**config.mk**
```make
export PLATFORM = asap7
export DESIGN_NAME = demosaic_mem_arb
export DESIGN_NICKNAME = d
export VERILOG_FILES = /design/src/rtl/demosaic_mem_arb.sv
export SDC_FILE = /design/constraint.sdc
export NUM_CORES = 1
export LEC_CHECK = 0
export BUFFER_PORTS_ARGS = -buffer_cell BUFx2_ASAP7_75t_R
export CORE_ASPECT_RATIO = 1.5
export CORE_UTILIZATION = 59
export CORNER = TC
export DETAILED_ROUTE_END_ITERATION = 12
export HOLD_SLACK_MARGIN = 3.0
export PLACE_DENSITY = 0.82
export SYNTH_ARGS = -nofsm -noshare
export SYNTH_HDL_FRONTEND = slang
export SYNTH_SLANG_ARGS = --single-unit
export TNS_END_PERCENT = 5
```
**constraint.sdc**
```tcl
# times in ps, capacitances in fF
create_clock -name clk -period 380 [get_ports clk]
set_clock_uncertainty 5 [all_clocks]
set_input_delay 19 -clock clk [delete_from_list [all_inputs] [get_ports clk]]
set_output_delay 19 -clock clk [all_outputs]
set_load 1 [all_outputs]
```
**src/rtl/demosaic_mem_arb.sv**
```systemverilog
`default_nettype none
// ============================================================================
// Module   : demosaic_mem_arb
// Purpose  : Write-buffer plus memory-slot arbiter between the demosaic R/G/B
//            result writes and a host read port sharing one set of
//            single-port result SRAMs. Flags frame completion once the last
//            demosaic write has been committed to memory.
// Revision : 1.0 - initial release
// ============================================================================
module demosaic_mem_arb #(
  parameter int AW       = 14,
  parameter int DW       = 8,
  parameter int DEPTH    = 4,
  parameter int HI_WM    = 3,
  parameter int MAX_WAIT = 8
) (
  input  logic            clk,
  input  logic            reset,
  input  logic            dm_wr_i,
  input  logic [AW-1:0]   dm_addr_i,
  input  logic [DW-1:0]   dm_wdata_r_i,
  input  logic [DW-1:0]   dm_wdata_g_i,
  input  logic [DW-1:0]   dm_wdata_b_i,
  input  logic            dm_done_i,
  input  logic            hr_req_i,
  input  logic [AW-1:0]   hr_addr_i,
  output logic            hr_gnt_o,
  output logic            hr_rvalid_o,
  output logic [3*DW-1:0] hr_rdata_o,
  output logic            mem_wr_o,
  output logic [AW-1:0]   mem_addr_o,
  output logic [DW-1:0]   mem_wdata_r_o,
  output logic [DW-1:0]   mem_wdata_g_o,
  output logic [DW-1:0]   mem_wdata_b_o,
  input  logic [DW-1:0]   mem_rdata_r_i,
  input  logic [DW-1:0]   mem_rdata_g_i,
  input  logic [DW-1:0]   mem_rdata_b_i,
  output logic            ovf_o,
  output logic            frame_done_o
);

  localparam int c_PTR_W = $clog2(DEPTH);
  localparam int c_CNT_W = $clog2(DEPTH + 1);
  localparam int c_WT_W  = $clog2(MAX_WAIT + 1);
  localparam int c_ENT_W = AW + 3 * DW;

  localparam logic [c_CNT_W-1:0] c_DEPTH    = c_CNT_W'(DEPTH);
  localparam logic [c_CNT_W-1:0] c_HI_WM    = c_CNT_W'(HI_WM);
  localparam logic [c_WT_W-1:0]  c_MAX_WAIT = c_WT_W'(MAX_WAIT);

  typedef enum logic [1:0] {
    S_RUN   = 2'd0,
    S_FLUSH = 2'd1,
    S_DONE  = 2'd2
  } state_e;

  // FIFO entry layout: {addr, r, g, b}
  logic [c_ENT_W-1:0] fifo_q [DEPTH];
  logic [c_PTR_W-1:0] wr_ptr_q, rd_ptr_q;
  logic [c_CNT_W-1:0] cnt_q, cnt_d;
  logic [c_WT_W-1:0]  wait_q, wait_d;
  logic               ovf_q;
  state_e             state_q;

  logic               mem_wr_q;
  logic [AW-1:0]      mem_addr_q;
  logic [DW-1:0]      mem_wdata_r_q, mem_wdata_g_q, mem_wdata_b_q;

  // Read return pipeline: address on the bus, then SRAM data valid.
  logic               rd_p1_q, rd_p2_q;
  logic               hr_rvalid_q;
  logic [3*DW-1:0]    hr_rdata_q;

  logic [c_ENT_W-1:0] w_head;
  logic               w_full, w_force_host, w_force_wr, w_host_win;
  logic               w_pop, w_accept, w_push, w_drop, w_flush_end;

  // Slot arbitration and FIFO/wait-counter next state from registered state.
  always_comb begin
    w_head       = fifo_q[rd_ptr_q];
    w_full       = (cnt_q == c_DEPTH);
    w_force_host = hr_req_i && (wait_q == c_MAX_WAIT);
    w_force_wr   = (cnt_q >= c_HI_WM);
    // Grant is held low while reset is asserted so every output reads 0.
    w_host_win   = !reset && (w_force_host || (hr_req_i && !w_force_wr));
    w_pop        = !w_host_win && (cnt_q != '0);
    w_accept     = dm_wr_i && (state_q != S_DONE);
    w_push       = w_accept && (!w_full || w_pop);
    w_drop       = w_accept && w_full && !w_pop;
    // Nothing queued, nothing issued this cycle and nothing arriving: any
    // write still on the bus is committed at this edge.
    w_flush_end  = (state_q == S_FLUSH) && (cnt_q == '0) && !w_pop && !w_push;

    cnt_d = cnt_q;
    if (w_push && !w_pop) begin
      cnt_d = cnt_q + c_CNT_W'(1);
    end else if (!w_push && w_pop) begin
      cnt_d = cnt_q - c_CNT_W'(1);
    end

    wait_d = '0;
    if (hr_req_i && !w_host_win) begin
      wait_d = (wait_q == c_MAX_WAIT) ? wait_q : wait_q + c_WT_W'(1);
    end
  end

  // FIFO storage; contents are don't-care once the pointers are reset.
  always_ff @(posedge clk) begin
    if (w_push) begin
      fifo_q[wr_ptr_q] <= {dm_addr_i, dm_wdata_r_i, dm_wdata_g_i, dm_wdata_b_i};
    end
  end

  // FIFO pointers, occupancy, host wait counter and sticky overflow flag.
  always_ff @(posedge clk or posedge reset) begin
    if (reset) begin
      wr_ptr_q <= '0;
      rd_ptr_q <= '0;
      cnt_q    <= '0;
      wait_q   <= '0;
      ovf_q    <= 1'b0;
    end else begin
      if (w_push) wr_ptr_q <= wr_ptr_q + c_PTR_W'(1);
      if (w_pop)  rd_ptr_q <= rd_ptr_q + c_PTR_W'(1);
      cnt_q  <= cnt_d;
      wait_q <= wait_d;
      if (w_drop) ovf_q <= 1'b1;
    end
  end

  // SRAM port: write slot drives the FIFO head, read slot the host address,
  // idle slot holds the previous address and data.
  always_ff @(posedge clk or posedge reset) begin
    if (reset) begin
      mem_wr_q      <= 1'b0;
      mem_addr_q    <= '0;
      mem_wdata_r_q <= '0;
      mem_wdata_g_q <= '0;
      mem_wdata_b_q <= '0;
    end else begin
      mem_wr_q <= w_pop;
      if (w_pop) begin
        mem_addr_q    <= w_head[c_ENT_W-1 -: AW];
        mem_wdata_r_q <= w_head[3*DW-1 -: DW];
        mem_wdata_g_q <= w_head[2*DW-1 -: DW];
        mem_wdata_b_q <= w_head[DW-1:0];
      end else if (w_host_win) begin
        mem_addr_q <= hr_addr_i;
      end
    end
  end

  // Host read return: capture SRAM data two cycles after the grant.
  always_ff @(posedge clk or posedge reset) begin
    if (reset) begin
      rd_p1_q     <= 1'b0;
      rd_p2_q     <= 1'b0;
      hr_rvalid_q <= 1'b0;
      hr_rdata_q  <= '0;
    end else begin
      rd_p1_q     <= w_host_win;
      rd_p2_q     <= rd_p1_q;
      hr_rvalid_q <= rd_p2_q;
      if (rd_p2_q) begin
        hr_rdata_q <= {mem_rdata_r_i, mem_rdata_g_i, mem_rdata_b_i};
      end
    end
  end

  // Frame FSM: RUN until the last pixel, FLUSH until memory is up to date.
  always_ff @(posedge clk or posedge reset) begin
    if (reset) begin
      state_q <= S_RUN;
    end else begin
      case (state_q)
        S_RUN:   if (dm_done_i) state_q <= S_FLUSH;
        S_FLUSH: if (w_flush_end) state_q <= S_DONE;
        S_DONE:  state_q <= S_DONE;
        default: state_q <= S_RUN;
      endcase
    end
  end

  assign hr_gnt_o      = w_host_win;
  assign hr_rvalid_o   = hr_rvalid_q;
  assign hr_rdata_o    = hr_rdata_q;
  assign mem_wr_o      = mem_wr_q;
  assign mem_addr_o    = mem_addr_q;
  assign mem_wdata_r_o = mem_wdata_r_q;
  assign mem_wdata_g_o = mem_wdata_g_q;
  assign mem_wdata_b_o = mem_wdata_b_q;
  assign ovf_o         = ovf_q;
  assign frame_done_o  = (state_q == S_DONE);

endmodule
`default_nettype wire

```
Word-level counts from Yosys, hierarchy flattened
Memories as Yosys holds them, arrays and structs flattened. Cells that the tools add are included.

Output and inout bits: 67. Bits in writable memories: 152. Register bits after elaboration: 80. Input bits: 81. Logic and storage cells: 69. Memories: 1.

Memory list: fifo_q (depth 4, bits a word 38, read ports 1, clocked after Yosys merged registers in 0, write ports 1, RTL line 58) `logic [c_ENT_W-1:0] fifo_q [DEPTH];`.

Muxes and demuxes: 11. Reduce and logical (&&, ||, !) cells: 28. Magnitude comparators: 1. Add/subtract/negate cells: 5. Equality and inequality tests: 8.

Operator list (count): 14-bit two-way mux (2); 1-bit logical AND (14); 4-bit two-way mux (2); 2-bit inequality test (second input constant) (4); 1-bit logical NOT (6); 3-bit two-way mux (2); 2-bit case mux with 3 select lines (1); 2-bit by 1-bit adder with 2-bit output (second input constant) (2); 4-bit by 1-bit adder with 4-bit output (second input constant) (1); 4-bit equality test (second input constant) (1); 2-bit two-way mux (2); 2-bit nonzero test (2); 3-bit by 1-bit adder with 3-bit output (second input constant) (1); 3-bit equality test (second input constant) (1); 3-bit by 2-bit greater-or-equal comparator with 1-bit output (second input constant) (1); 3-bit logical NOT (1); 3-bit nonzero test (1); 3-bit by 1-bit subtractor with 3-bit output (second input constant) (1); 2-bit by 1-bit equality test with 1-bit output (second input constant) (1); 2-bit equality test (second input constant) (1); 2-bit logical NOT (1); 1-bit logical OR (2); 1-bit two-way mux (2); 2-bit AND reduction (1).

Depth between registers and ports, before layout
Gate-level depths: netlist of run 1.

Depth in word-level cells: 13. Gate-level depth with buffers: 8. Depth with buffers taken out: 8.

Worst setup path before layout of run 1
OpenSTA, ideal clock, no wires.

Kind: input -> register. Start: in reset. End: reg cnt_q[2]. Stages on the path: 8. Path buffers: 0. Library setup time: 21.7 ps. Data required time: 353.3 ps. Arrival time: 336.6 ps. Setup slack: 16.7 ps. Cells stage by stage: INVx2 -> AND3x1 -> AO31x2 -> FAx1 -> INVx1 -> AND3x1 -> AO21x1 -> AO221x1.

Word-level cells in the longest chain between the ends: 9. Elaborated cells on any way between the ends: 12. Those cells by class: mux: 1; reduce/logical: 11.

Ends and longest elaborated chain: from (decl) (RTL line 18) `input logic reset,`; 1-bit logical NOT (no source line) *; 1-bit logical AND * (RTL line 85) `w_host_win = !reset && (w_force_host || (hr_req_i && !w_force_wr));`; 1-bit logical NOT * (RTL line 86) `w_pop = !w_host_win && (cnt_q != '0);`; 1-bit logical AND * (RTL line 86); 1-bit logical OR (RTL line 88) `w_push = w_accept && (!w_full || w_pop);`; 1-bit logical AND (RTL line 88); 1-bit logical NOT (RTL line 97) `end else if (!w_push && w_pop) begin`; 1-bit logical AND (RTL line 97); 2-bit nonzero test (no source line); to (signal assigned) (RTL line 125) `cnt_q <= cnt_d;`; to (decl) (RTL line 60) `logic [c_CNT_W-1:0] cnt_q, cnt_d;`.

Every way passes the cells marked *; elsewhere a longest branch is shown, timed or not. A chain may end at the register's enable or synchronous reset.

Worst setup path in the final report of run 1
Start: reg wait_q[1]. End: out hr_gnt_o.

Word-level cells in the longest chain between the ends: 4.

Ends and longest elaborated chain: from (decl) (RTL line 61) `logic [c_WT_W-1:0] wait_q, wait_d;`; from (signal assigned) (RTL line 126) `wait_q <= wait_d;`; 4-bit equality test (RTL line 82) `w_force_host = hr_req_i && (wait_q == c_MAX_WAIT);`; 1-bit logical AND (RTL line 82); 1-bit logical OR (RTL line 85); 1-bit logical AND (RTL line 85); to (decl) (RTL line 27) `output logic hr_gnt_o,`.

No other way between the ends.

==> summary.txt, run 1 <==
Outcome
  – Status: finished, final reports clean

Worst setup path
  – Max stage delay on crit path: 79 ps
  – Reg-to-reg critical path endpoint: mem_wdata_g_o[5]
  – Worst r2r src: wait_q[1]
  – CP endpoint: hr_gnt_o
  – Critical path depth in cells: 5
  – CP Data Required Time: approximately 360 ps
  – Reg-to-reg slack, setup: 21 ps
  – CP Data Arrival Time: about 340 ps
  – Worst path top cell family by delay: flip-flops
  – Crit start category: flip-flop
  – Worst-path fanout max: 16
  – Crit-path slowest cell: DFFASRHQNx1
  – Reg2reg path depth: 5
  – Crit. End Element: output port
  – Critical-path cell list: AND2x4 > AO32x2 > NAND2x1 > INVx2 > BUFx2
  – Class of the most critical setup path: flip-flop to output port
  – WP buf/inv: 2
  – Crit path launch: wait_q[1]

Clocking
  – Post-CTS setup buffer count: 0
  – Clock slew at reported path FFs: 16 ps
  – CTS root buf: BUFx4
  – CTS Sinks: 232
  – Worst-Skew Late Latency: 100 ps
  – Longest Clk Path Bufs: 3
  – CTS tree: built
  – CTS H-tree depth: 1
  – Number of CTS-inserted buffers: 26

Power and ir drop
  – Combinational power share: ~49%
  – Total power: 4.17 mW
  – Int Power: 2.79 mW
  – Psw: 1.38 mW
  – Clock power share: approximately 14%
  – PwrDens: 20600 mW/mm²
  – Reg power frac: between 30% and 40%
  – Leakage power figure: about 160 nW
  – Peak supply drop: a little over 6 mV
  – Sw Ratio: 33.1%

Synthesis
  – Async set-reset flop share out of synthesis: about a third
  – Synth cell types: 37
  – Seq/Total Area, Yosys: 49.4%
  – Syn Area/Cell: 0.140 µm²
  – Top cell type's share of synthesized area: approximately 29%
  – Synth area leaders: DFFHQNx1, DFFASRHQNx1, NAND2x1, OA21x2, OA211x2
  – #FFs+latches synth: 232
  – Most frequent cell after synthesis: NAND2x1
  – Post-Syn Area: 151 µm²
  – Commonest cells in the synthesized netlist: NAND2x1, OA21x2, DFFHQNx1
  – Largest area contributor in the netlist: DFFHQNx1
  – Gate Count Post-Synth: 1078
  – Synthesis Warnings: 1
  – Primary FF master, synth: DFFHQNx1

Layout
  – # diodes: 0
  – Nets: 1765
  – Multi-input combinational cell area: 65.0 µm²
  – Synth-to-layout area growth: 33.9%
  – Post-Route Utilization: between 80% and 90%
  – Final std cells w/o fill: between 1500 and 2000
  – Fill cells: roughly 1100
  – Storage cell area: 74.6 µm²
  – Share of layout cells above drive strength 1: a little over half

Placed design
  – Pre-CTS WS: 30.1 ps
  – Buffers on Ports: 147
  – GP Congestion: 0.555
  – Post-DP HPWL: around 2.0 mm
  – Placed Cells incl. Taps: 1406

Routing
  – Via density: 6.56
  – Post-DRT Antenna Nets: 0
  – Drt pass-1 iters: 4
  – Iteration-0 DRC Markers: 314
  – DRT Wirelength: 3.65 mm
  – DR vias: 12100
  – WL/cell: 1.98 µm
  – Post-route DRC violation count: 0

Timing
  – Final Max Slew Viols: 0
  – Setup_tns: 0 ps
  – Hold Vio Cnt, Final: 0
  – Slew margin rel.: a little under half
  – Actual slew at the worst max-slew pin: around 170 ps
  – Final period util: slightly below 100%
  – Min Tclk post-route: 366 ps
  – Max Clk Rate: 2730 MHz
  – Final worst slack: 13.7 ps
  – Final setup viols: 0
  – RSZ-0062 raised after global routing: no

Worst hold path
  – Hold Crit Start: hr_addr_i[4]
  – Hold WC Path Type: primary input to flip-flop

Global routing
  – Vias in the first global route: 11000
  – Overall routing resource usage: 12.1%
  – Pin count of the biggest net entering global routing: 74
  – Grt total ovfl: 0
  – First-pass GRT wire length: 5.19 mm

Floorplanning
  – Die footprint: 326 µm²
  – I/O pin count: 148
  – Die X-Extent: 15.1 µm
  – Core area: between 200 and 300 µm²
  – Starting Density: between 50 and 60%
  – Die Span Y: 21.6 µm
  – # rows: 72

Run
  – Max-cap violations: 0
==> cell families (layout without fill, tap and decap cells) <==
logic type / Yosys count / in the layout / synth area share [%]
compound gates: 312 / 312 / 22.5
xor+xnor: 6 / 6 / 0.646
buf+inv: 192 / 738 / 7.62
flops: 232 / 232 / 49.4
simple gates: 334 / 334 / 19.7
other cells: 1 / 80 / 0.0289
fa+ha+maj: 1 / 1 / 0.135
==> through the flow <==
step | hold slack (ps) | area [µm²]
final | 6.95 | 202
after global routing | 3.20 | 202
after CTS | -57.2 | 195
after detailed placement | 22.9 | 167
after global placement | 23.1 | 167
after floorplan | 15.6 | 155
==> sequential cells by signal, summed over array words and instances (netlist names) <==
register / count
fifo_q: 152
hr_rdata_o: 24
mem_addr_o: 14
mem_wdata_b_o: 8
mem_wdata_g_o: 8
mem_wdata_r_o: 8
wait_q: 4
cnt_q: 3
rd_ptr_q: 2
state_q: 2
wr_ptr_q: 2
hr_rvalid_o: 1
mem_wr_o: 1
ovf_o: 1
rd_p1_q: 1
rd_p2_q: 1
==> per-layer routing <==
layer  vias up  GRT usage (%)  wire, µm
M1        4670              -         -
M2        6493           24.0      1120
M3         798           28.6      2040
M4         148           2.47       324
M5           0           3.02       162
M6           0              0         0
M7           -              0         0
==> cell type report <==
type / count / share of cell area [%]
tie: 80 / 1.73
clock inverter: 3 / 0.108
sequential: 232 / 36.9
clock buffer: 45 / 3.28
inverter: 123 / 2.74
timing repair buffer: 567 / 21.1
multi-input combinational: 653 / 32.1
tap: 144 / 2.07
==> cell usage in the layout, fill, tap and decap left out, types with 3 or more instances in the layout <==
cell type    netlist  layout
OAI21x1            3       3
BUFx2             38     550
AOI21x1           15      15
INVx3              0       4
AND4x1            16      16
OR3x1             25      25
INVx1            121     119
DFFHQNx1         152     152
BUFx8              0      23
NAND2x1          233     233
OA21x2           162     162
OA211x2           63      63
OR2x2              3       3
AND3x1             8       8
AO221x2            9       9
BUFx4              1       6
BUFx6f             5      14
AO21x1            45      45
TIEHIx1            1      80
DFFASRHQNx1       80      80
BUFx3             22      12
BUFx10             0       4
AO221x1            7       7
AND2x2            44      44
AO211x2            4       4
XNOR2x2            4       4
==> power by group through the flow <==
stage                     sequential, mW  clock, mW  combinational [mW]
after floorplan                     1.55          0                1.53
after global placement              1.56          0                1.76
after detailed placement            1.57          0                1.77
after CTS                           1.55      0.582                1.97
after global routing                1.57      0.606                2.11
final                               1.56      0.584                2.03
==> tightest hold or removal path: stages <==
cell and delay (ps):
BUFx2 15, BUFx2 17, BUFx2 17, BUFx2 18, AO21x1 20, BUFx2 18
==> worst min path at each step <==
stage	endpoint	slack [ps]	cells past startpoint
4_1_cts	fifo_q[3][7]	-57	2
6_report	mem_addr_o[4]	7	6
3_5_place_dp	ovf_o	23	2
5_1_grt	mem_addr_o[4]	3	6
3_3_place_gp	ovf_o	23	2
2_1_floorplan	wait_q[1]	16	1
==> timing repair <==
action / 4_1_cts / 5_1_grt
setup endpoints to repair: 1 / 0
gates resized for setup: 1 / 0
hold endpoints to repair: 282 / 65
hold buffers: 292 / 101
Power figures use the tool's default switching activity.
==> inputs of run 2 (changes only) <==
--- a/config.mk
+++ b/config.mk
@@ -12,6 +12,8 @@
 export DETAILED_ROUTE_END_ITERATION = 12
 export HOLD_SLACK_MARGIN = 3.0
 export PLACE_DENSITY = 0.82
+export RECOVER_POWER = 25
+export SLEW_MARGIN = 30
 export SYNTH_ARGS = -nofsm -noshare
 export SYNTH_HDL_FRONTEND = slang
 export SYNTH_SLANG_ARGS = --single-unit
==> run 2 against run 1 <==
Against the previous run: largest cell class unchanged; sequential power barely moved; flip-flop and latch count did not move; non-clock buffer count did not move; design area barely moved; first-iteration DRC count did not move; count of clock-buffer cells in the layout did not move; the run now ends with slew limit unresolved; combinational power barely moved; die area did not move; core utilization barely moved.
==> summary.txt, run 2 (synthesized netlist as in run 1, its figures left out) <==
Outcome
  – Status: finished, violations left (was finished, final reports clean)
  – Failing checks: slew limit

Layout
  – Multi-input combinational cell area: 65.0 µm² (unchanged)
  – Number of flip-flops in the largest register: 152 (unchanged)
  – Most common cell after layout, fill and taps aside: BUFx2 (unchanged)
  – Nets: 1765 (unchanged)
  – Post-Route Utilization: 80.0% (about the same)
  – # diodes: 0 (unchanged)
  – Final std cells w/o fill: 1847 (unchanged)
  – Final Cell Area: 202 µm² (about the same)
  – Storage cell area: 74.6 µm² (unchanged)
  – Synth-to-layout area growth: 33.8% (was 33.9%)
  – Share of layout cells above drive strength 1: 53.6% (was 53.7%)
  – Commonest cells after routing, fill and taps aside: BUFx2, NAND2x1, OA21x2 (unchanged)
  – Fill cells: 1140 (was 1137)
  – Most flops, register: fifo_q (unchanged)

Timing
  – Actual slew at the worst max-slew pin: 337 ps (was 172 ps)
  – Min Tclk post-route: 366 ps (about the same)
  – Final worst slack: 13.6 ps (was 13.7 ps)
  – Slew margin rel.: -5.29% (was 46.4%)
  – Max Clk Rate: 2730 MHz (about the same)
  – RSZ-0062 raised after global routing: no (unchanged)
  – Final Max Slew Viols: 74 (was 0)
  – Hold Vio Cnt, Final: 0 (unchanged)
  – Setup_tns: 0 ps (unchanged)
  – Final period util: 96.4% (about the same)
  – Final setup viols: 0 (unchanged)
  – Fin Hold WS: 6.95 ps (about the same)

Worst setup path
  – Reg-to-reg slack, setup: 21 ps (about the same)
  – Worst-path fanout max: 16 (unchanged)
  – Crit. End Element: output port (unchanged)
  – Reg2reg path depth: 5 (unchanged)
  – Critical-path cell list: AND2x4 > AO32x2 > NAND2x1 > INVx2 > BUFx2 (unchanged)
  – Reg-to-reg critical path endpoint: mem_wdata_g_o[5] (unchanged)
  – Crit start category: flip-flop (unchanged)
  – WP buf/inv: 2 (unchanged)
  – CP Data Arrival Time: 342 ps (about the same)
  – Max stage delay on crit path: 79 ps (about the same)
  – CP Data Required Time: 356 ps (about the same)
  – Class of the most critical setup path: flip-flop to output port (unchanged)
  – Worst r2r src: wait_q[1] (unchanged)
  – Crit-path slowest cell: DFFASRHQNx1 (unchanged)
  – Worst path top cell family by delay: flip-flops (unchanged)

Worst hold path
  – Hold depth: 6 (unchanged)
  – Hold Crit Start: hr_addr_i[4] (unchanged)
  – Hold WC Path Type: primary input to flip-flop (unchanged)
  – Hold Path End: mem_addr_o[4] (unchanged)

Floorplanning
  – Die Span Y: 21.6 µm (unchanged)
  – # rows: 72 (unchanged)
  – Die X-Extent: 15.1 µm (unchanged)
  – Die footprint: 326 µm² (unchanged)
  – Core area: 253 µm² (unchanged)
  – I/O pin count: 148 (unchanged)
  – Starting Density: 59.8% (unchanged)

Global routing
  – Overall routing resource usage: 12.1% (unchanged)
  – Pin count of the biggest net entering global routing: 74 (unchanged)
  – Vias in the first global route: 11000 (unchanged)
  – First-pass GRT wire length: 5.19 mm (unchanged)
  – Grt total ovfl: 0 (unchanged)

Clocking
  – CTS tree: built (unchanged)
  – CTS Sinks: 232 (unchanged)
  – CTS H-tree depth: 1 (unchanged)
  – CTS root buf: BUFx4 (unchanged)
  – Worst-Skew Late Latency: 100 ps (about the same)
  – Number of CTS-inserted buffers: 26 (unchanged)
  – Longest Clk Path Bufs: 3 (unchanged)
  – Clock slew at reported path FFs: 16 ps (about the same)

Placed design
  – Post-DP HPWL: 1.97 mm (unchanged)
  – Dpl cell area: 167 µm² (unchanged)
  – Placed Cells incl. Taps: 1406 (unchanged)
  – GP Congestion: 0.555 (unchanged)
  – Pre-CTS WS: 30.1 ps (unchanged)
  – Buffers on Ports: 147 (unchanged)

Routing
  – Iteration-0 DRC Markers: 314 (unchanged)
  – WL/cell: 1.98 µm (about the same)
  – M4 routed WL: 324 µm (unchanged)
  – DRT Wirelength: 3.65 mm (about the same)
  – Top Layer Used: M5 (unchanged)
  – Post-route DRC violation count: 0 (unchanged)
  – DRT M2 WL: 1.12 mm (about the same)
  – Drt pass-1 iters: 4 (unchanged)
  – Post-DRT Antenna Nets: 0 (unchanged)
  – DR vias: 12100 (about the same)
  – WL M3: 2.04 mm (unchanged)
  – Via density: 6.56 (about the same)

Power and ir drop
  – Peak supply drop: 6.17 mV (about the same)
  – Leakage power figure: 158 nW (about the same)
  – PwrDens: 20600 mW/mm² (about the same)
  – Total power: 4.17 mW (about the same)

Run
  – Max-cap violations: 0 (unchanged)
-- run 2: cell type report --
class                   count  area share [%]
flip-flops and latches    232            36.9
repair buffers            567            21.1
tie cells                  80            1.73
multi-input cells         653            32.1
inverters                 123            2.72
well taps                 144            2.08
clock buffers              45            3.29
clock inverters             3           0.108
-- run 2: layer usage --
metal	up-vias	GRT usage (%)
M7	-	0
M6	0	0
M5	0	3.02
M4	148	2.47
M3	800	28.6
M2	6496	24.0
M1	4670	-
-- run 2: how the worst max path moves through the flow --
stage | startpoint | to | slack (ps) | cells after the start
after CTS | wait_q[1] | hr_gnt_o | 16 | 5
after global placement | wait_q[1] | mem_wdata_g_o[6] | 35 | 5
after global routing | wait_q[1] | hr_gnt_o | 3 | 5
after detailed placement | wait_q[1] | mem_wdata_r_o[3] | 30 | 5
after floorplan | reset | cnt_q[2] | 17 | 8
final | wait_q[1] | hr_gnt_o | 14 | 5
-- run 2: repair_timing --
item,4_1_cts,5_1_grt
setup buffers,0,0
endpoints found under the setup margin,1,0
resized for setup,1,0
endpoints found under the hold margin,282,65
hold buffers,292,101
-- run 2: where the power goes --
part	internal, mW	leakage (nW)	switching, mW
Clock	0.328	9.03	0.256
Combinational	1.14	100	0.891
Sequential	1.32	48.5	0.234
-- run 2: tightest hold or removal path: stages --
cell and delay (ps):
BUFx2 15, BUFx2 17, BUFx2 17, BUFx2 18, AO21x1 20, BUFx2 18
==> inputs of run 3 (changes only) <==
==> constraint.sdc (replaced) <==
# times in ps, capacitances in fF
create_clock -name clk -period 380 [get_ports clk]
set_clock_uncertainty 5 [all_clocks]
set_input_delay 19 -clock clk [delete_from_list [all_inputs] [get_ports clk]]
set_output_delay 19 -clock clk [all_outputs]
set_load 5 [all_outputs]
==> run 3 against run 2 <==
Against the previous run: count of clock-buffer cells in the layout rose by 1; critical path type is now flip-flop to flip-flop; core utilization down 0.28 points; cell count is essentially flat; clock power decreased by 6.3%; flip-flop and latch count is the same; global-route usage is essentially flat; sequential power about the same; fmax rose by 0.63%; die area stayed put; highest routed layer unchanged; register-to-register slack lost 5 ps; largest power group unchanged; wire length down 0.66%; first-iteration DRC count shrank 19%; the run still ends with slew limit unresolved.
==> summary.txt, run 3 (synthesized netlist as in run 1, its figures left out) <==
Clocking
  – CTS root buf: BUFx4 (unchanged)
  – Longest Clk Path Bufs: 3 (unchanged)
  – Clock slew at reported path FFs: 16 ps (about the same)
  – CTS Sinks: 232 (unchanged)
  – Worst-Skew Late Latency: 98 ps (was 100 ps)
  – Number of CTS-inserted buffers: 26 (unchanged)
  – CTS tree: built (unchanged)
  – CTS H-tree depth: 1 (unchanged)

Worst setup path
  – Worst-path fanout max: 39 (was 16)
  – Worst path top cell family by delay: buffers and inverters (was flip-flops)
  – WP buf/inv: 3 (was 2)
  – Critical-path cell list: BUFx3 > NAND2x1 > NOR2x1 > AO211x2 > BUFx10 > NAND2x1 > OA21x2 > BUFx2 (was AND2x4 > AO32x2 > NAND2x1 > INVx2 > BUFx2)
  – CP Data Required Time: 457 ps (was 356 ps)
  – Reg-to-reg slack, setup: 16 ps (was 21 ps)
  – Crit. End Element: flip-flop (was output port)
  – Most frequent CP cell: NAND2x1
  – Max stage delay on crit path: 63 ps (was 79 ps)
  – Crit start category: flip-flop (unchanged)
  – Crit-path slowest cell: DFFASRHQNx1 (unchanged)
  – Reg2reg path depth: 8 (was 5)
  – Reg-to-reg critical path endpoint: fifo_q[2][12] (was mem_wdata_g_o[5])
  – Class of the most critical setup path: flip-flop to flip-flop (was flip-flop to output port)
  – CP Data Arrival Time: 441 ps (was 342 ps)
  – Worst r2r src: cnt_q[0] (was wait_q[1])

Worst hold path
  – Hold Path End: mem_addr_o[6] (was mem_addr_o[4])
  – Hold WC Path Type: primary input to flip-flop (unchanged)
  – Hold depth: 6 (unchanged)
  – Hold Crit Start: hr_addr_i[6] (was hr_addr_i[4])

Floorplanning
  – Starting Density: 59.8% (unchanged)
  – Die Span Y: 21.6 µm (unchanged)
  – Die X-Extent: 15.1 µm (unchanged)
  – I/O pin count: 148 (unchanged)
  – # rows: 72 (unchanged)
  – Core area: 253 µm² (unchanged)
  – Die footprint: 326 µm² (unchanged)

Routing
  – DRT Wirelength: 3.63 mm (was 3.65 mm)
  – DR vias: 12200 (was 12100)
  – WL/cell: 1.96 µm (was 1.98 µm)
  – Post-DRT Antenna Nets: 0 (unchanged)
  – Via density: 6.58 (was 6.56)
  – Iteration-0 DRC Markers: 253 (was 314)
  – Post-route DRC violation count: 0 (unchanged)
  – Drt pass-1 iters: 4 (unchanged)

Power and ir drop
  – PwrDens: 21300 mW/mm² (was 20600 mW/mm²)
  – Leakage power figure: 156 nW (was 158 nW)
  – Peak supply drop: 6.24 mV (was 6.17 mV)

Placed design
  – GP Congestion: 0.552 (was 0.555)
  – Post-DP HPWL: 1.89 mm (was 1.97 mm)
  – Buffers on Ports: 147 (unchanged)
  – Dpl cell area: 166 µm² (was 167 µm²)

Timing
  – Final period util: 95.8% (was 96.4%)
  – RSZ-0062 raised after global routing: no (unchanged)
  – Final Max Slew Viols: 69 (was 74)
  – Hold Vio Cnt, Final: 0 (unchanged)
  – Min Tclk post-route: 364 ps (was 366 ps)
  – Setup_tns: 0 ps (unchanged)
  – Slew margin rel.: -8.43% (was -5.29%)
  – Final setup viols: 0 (unchanged)
  – Actual slew at the worst max-slew pin: 347 ps (was 337 ps)
  – Max Clk Rate: 2750 MHz (was 2730 MHz)

Global routing
  – Grt total ovfl: 0 (unchanged)
  – Vias in the first global route: 11000 (about the same)
  – First-pass GRT wire length: 5.18 mm (was 5.19 mm)
  – Overall routing resource usage: 12.0% (was 12.1%)
  – Pin count of the biggest net entering global routing: 69 (was 74)

Layout
  – Synth-to-layout area growth: 33.3% (was 33.8%)
  – Nets: 1768 (was 1765)
  – Share of layout cells above drive strength 1: 53.6% (about the same)
  – Fill cells: 1083 (was 1140)
  – # diodes: 0 (unchanged)
  – Most common cell after layout, fill and taps aside: BUFx2 (unchanged)
  – Most flops, register: fifo_q (unchanged)
  – Final Cell Area: 202 µm² (about the same)
  – Commonest cells after routing, fill and taps aside: BUFx2, NAND2x1, OA21x2 (unchanged)
  – Number of flip-flops in the largest register: 152 (unchanged)

Outcome
  – Status: finished, violations left (unchanged)
  – Failing checks: slew limit (unchanged)

Run
  – Max-cap violations: 0 (unchanged)
## run 3: changes by cell type in the layout (fill, tap and decap cells not counted), sizes merged
cell	change
INV	-3
BUF	+4
## run 3: worst reg2reg max path, delay by kind of cell, from the launching register on
family	cells	stage delay, ps
AND/OR/NAND/NOR	3	102
flip-flops	1	63
buffers and inverters	3	97
AO/OA/AOI/OAI	2	81
## run 3: final cells by class
cell class                      count  area, µm²  share of cell area, %
Tie cell                           80       3.50                   1.74
Sequential cell                   232       74.6                   37.0
Timing Repair Buffer              570       42.5                   21.1
Inverter                          123       5.51                   2.73
Multi-Input combinational cell    653       65.0                   32.2
Tap cell                          144       4.20                   2.08
Clock buffer                       46       6.30                   3.12
## run 3: how the worst max path moves through the flow
| stage | start | endpoint | slack [ps] | depth (start not counted) |
|---|---|---|---|---|
| 2_1_floorplan | reset | cnt_q[2] | 17 | 8 |
| 5_1_grt | wait_q[1] | hr_gnt_o | 7 | 5 |
| 3_5_place_dp | cnt_q[1] | cnt_q[2] | 43 | 7 |
| 4_1_cts | wait_q[1] | hr_gnt_o | 3 | 5 |
| 3_3_place_gp | cnt_q[1] | mem_wdata_g_o[6] | 48 | 5 |
| 6_report | cnt_q[0] | fifo_q[2][12] | 16 | 8 |
## run 3: per-layer routing
layer	track usage, %	vias to the layer above	wire, µm
M7	0	-	0
M6	0	0	0
M5	3.55	0	166
M4	2.57	152	357
M3	27.7	841	2010
M2	24.3	6485	1090
M1	-	4674	-
## run 3: stage by stage
stage,hold WS (ps),setup WS [ps],utilization [%],power [mW],std cells
global route,4.16,7.14,79.7,4.41,1848
detailed placement,27.0,42.7,65.6,3.48,1400
finish,8.96,15.9,79.7,4.28,1848
floorplan,15.6,16.7,-,3.23,1157
global placement,27.2,47.6,65.6,3.46,1400
CTS,-56.2,3.16,76.6,4.20,1740
## run 3: what timing repair did
item | CTS | global route
hold endpoints to repair | 282 | 65
hold buffers | 292 | 104
setup endpoints to repair | 1 | 1
resized for setup | 0 | 1
setup buffers | 2 | 4
## run 3: power breakdown
part           leakage, nW  total [mW]  switching (mW)  internal, mW
Clock                 8.05       0.547           0.248         0.298
Combinational         99.6        2.19            1.05          1.14
Sequential            48.5        1.55           0.228          1.32
Total                  156        4.28            1.53          2.76
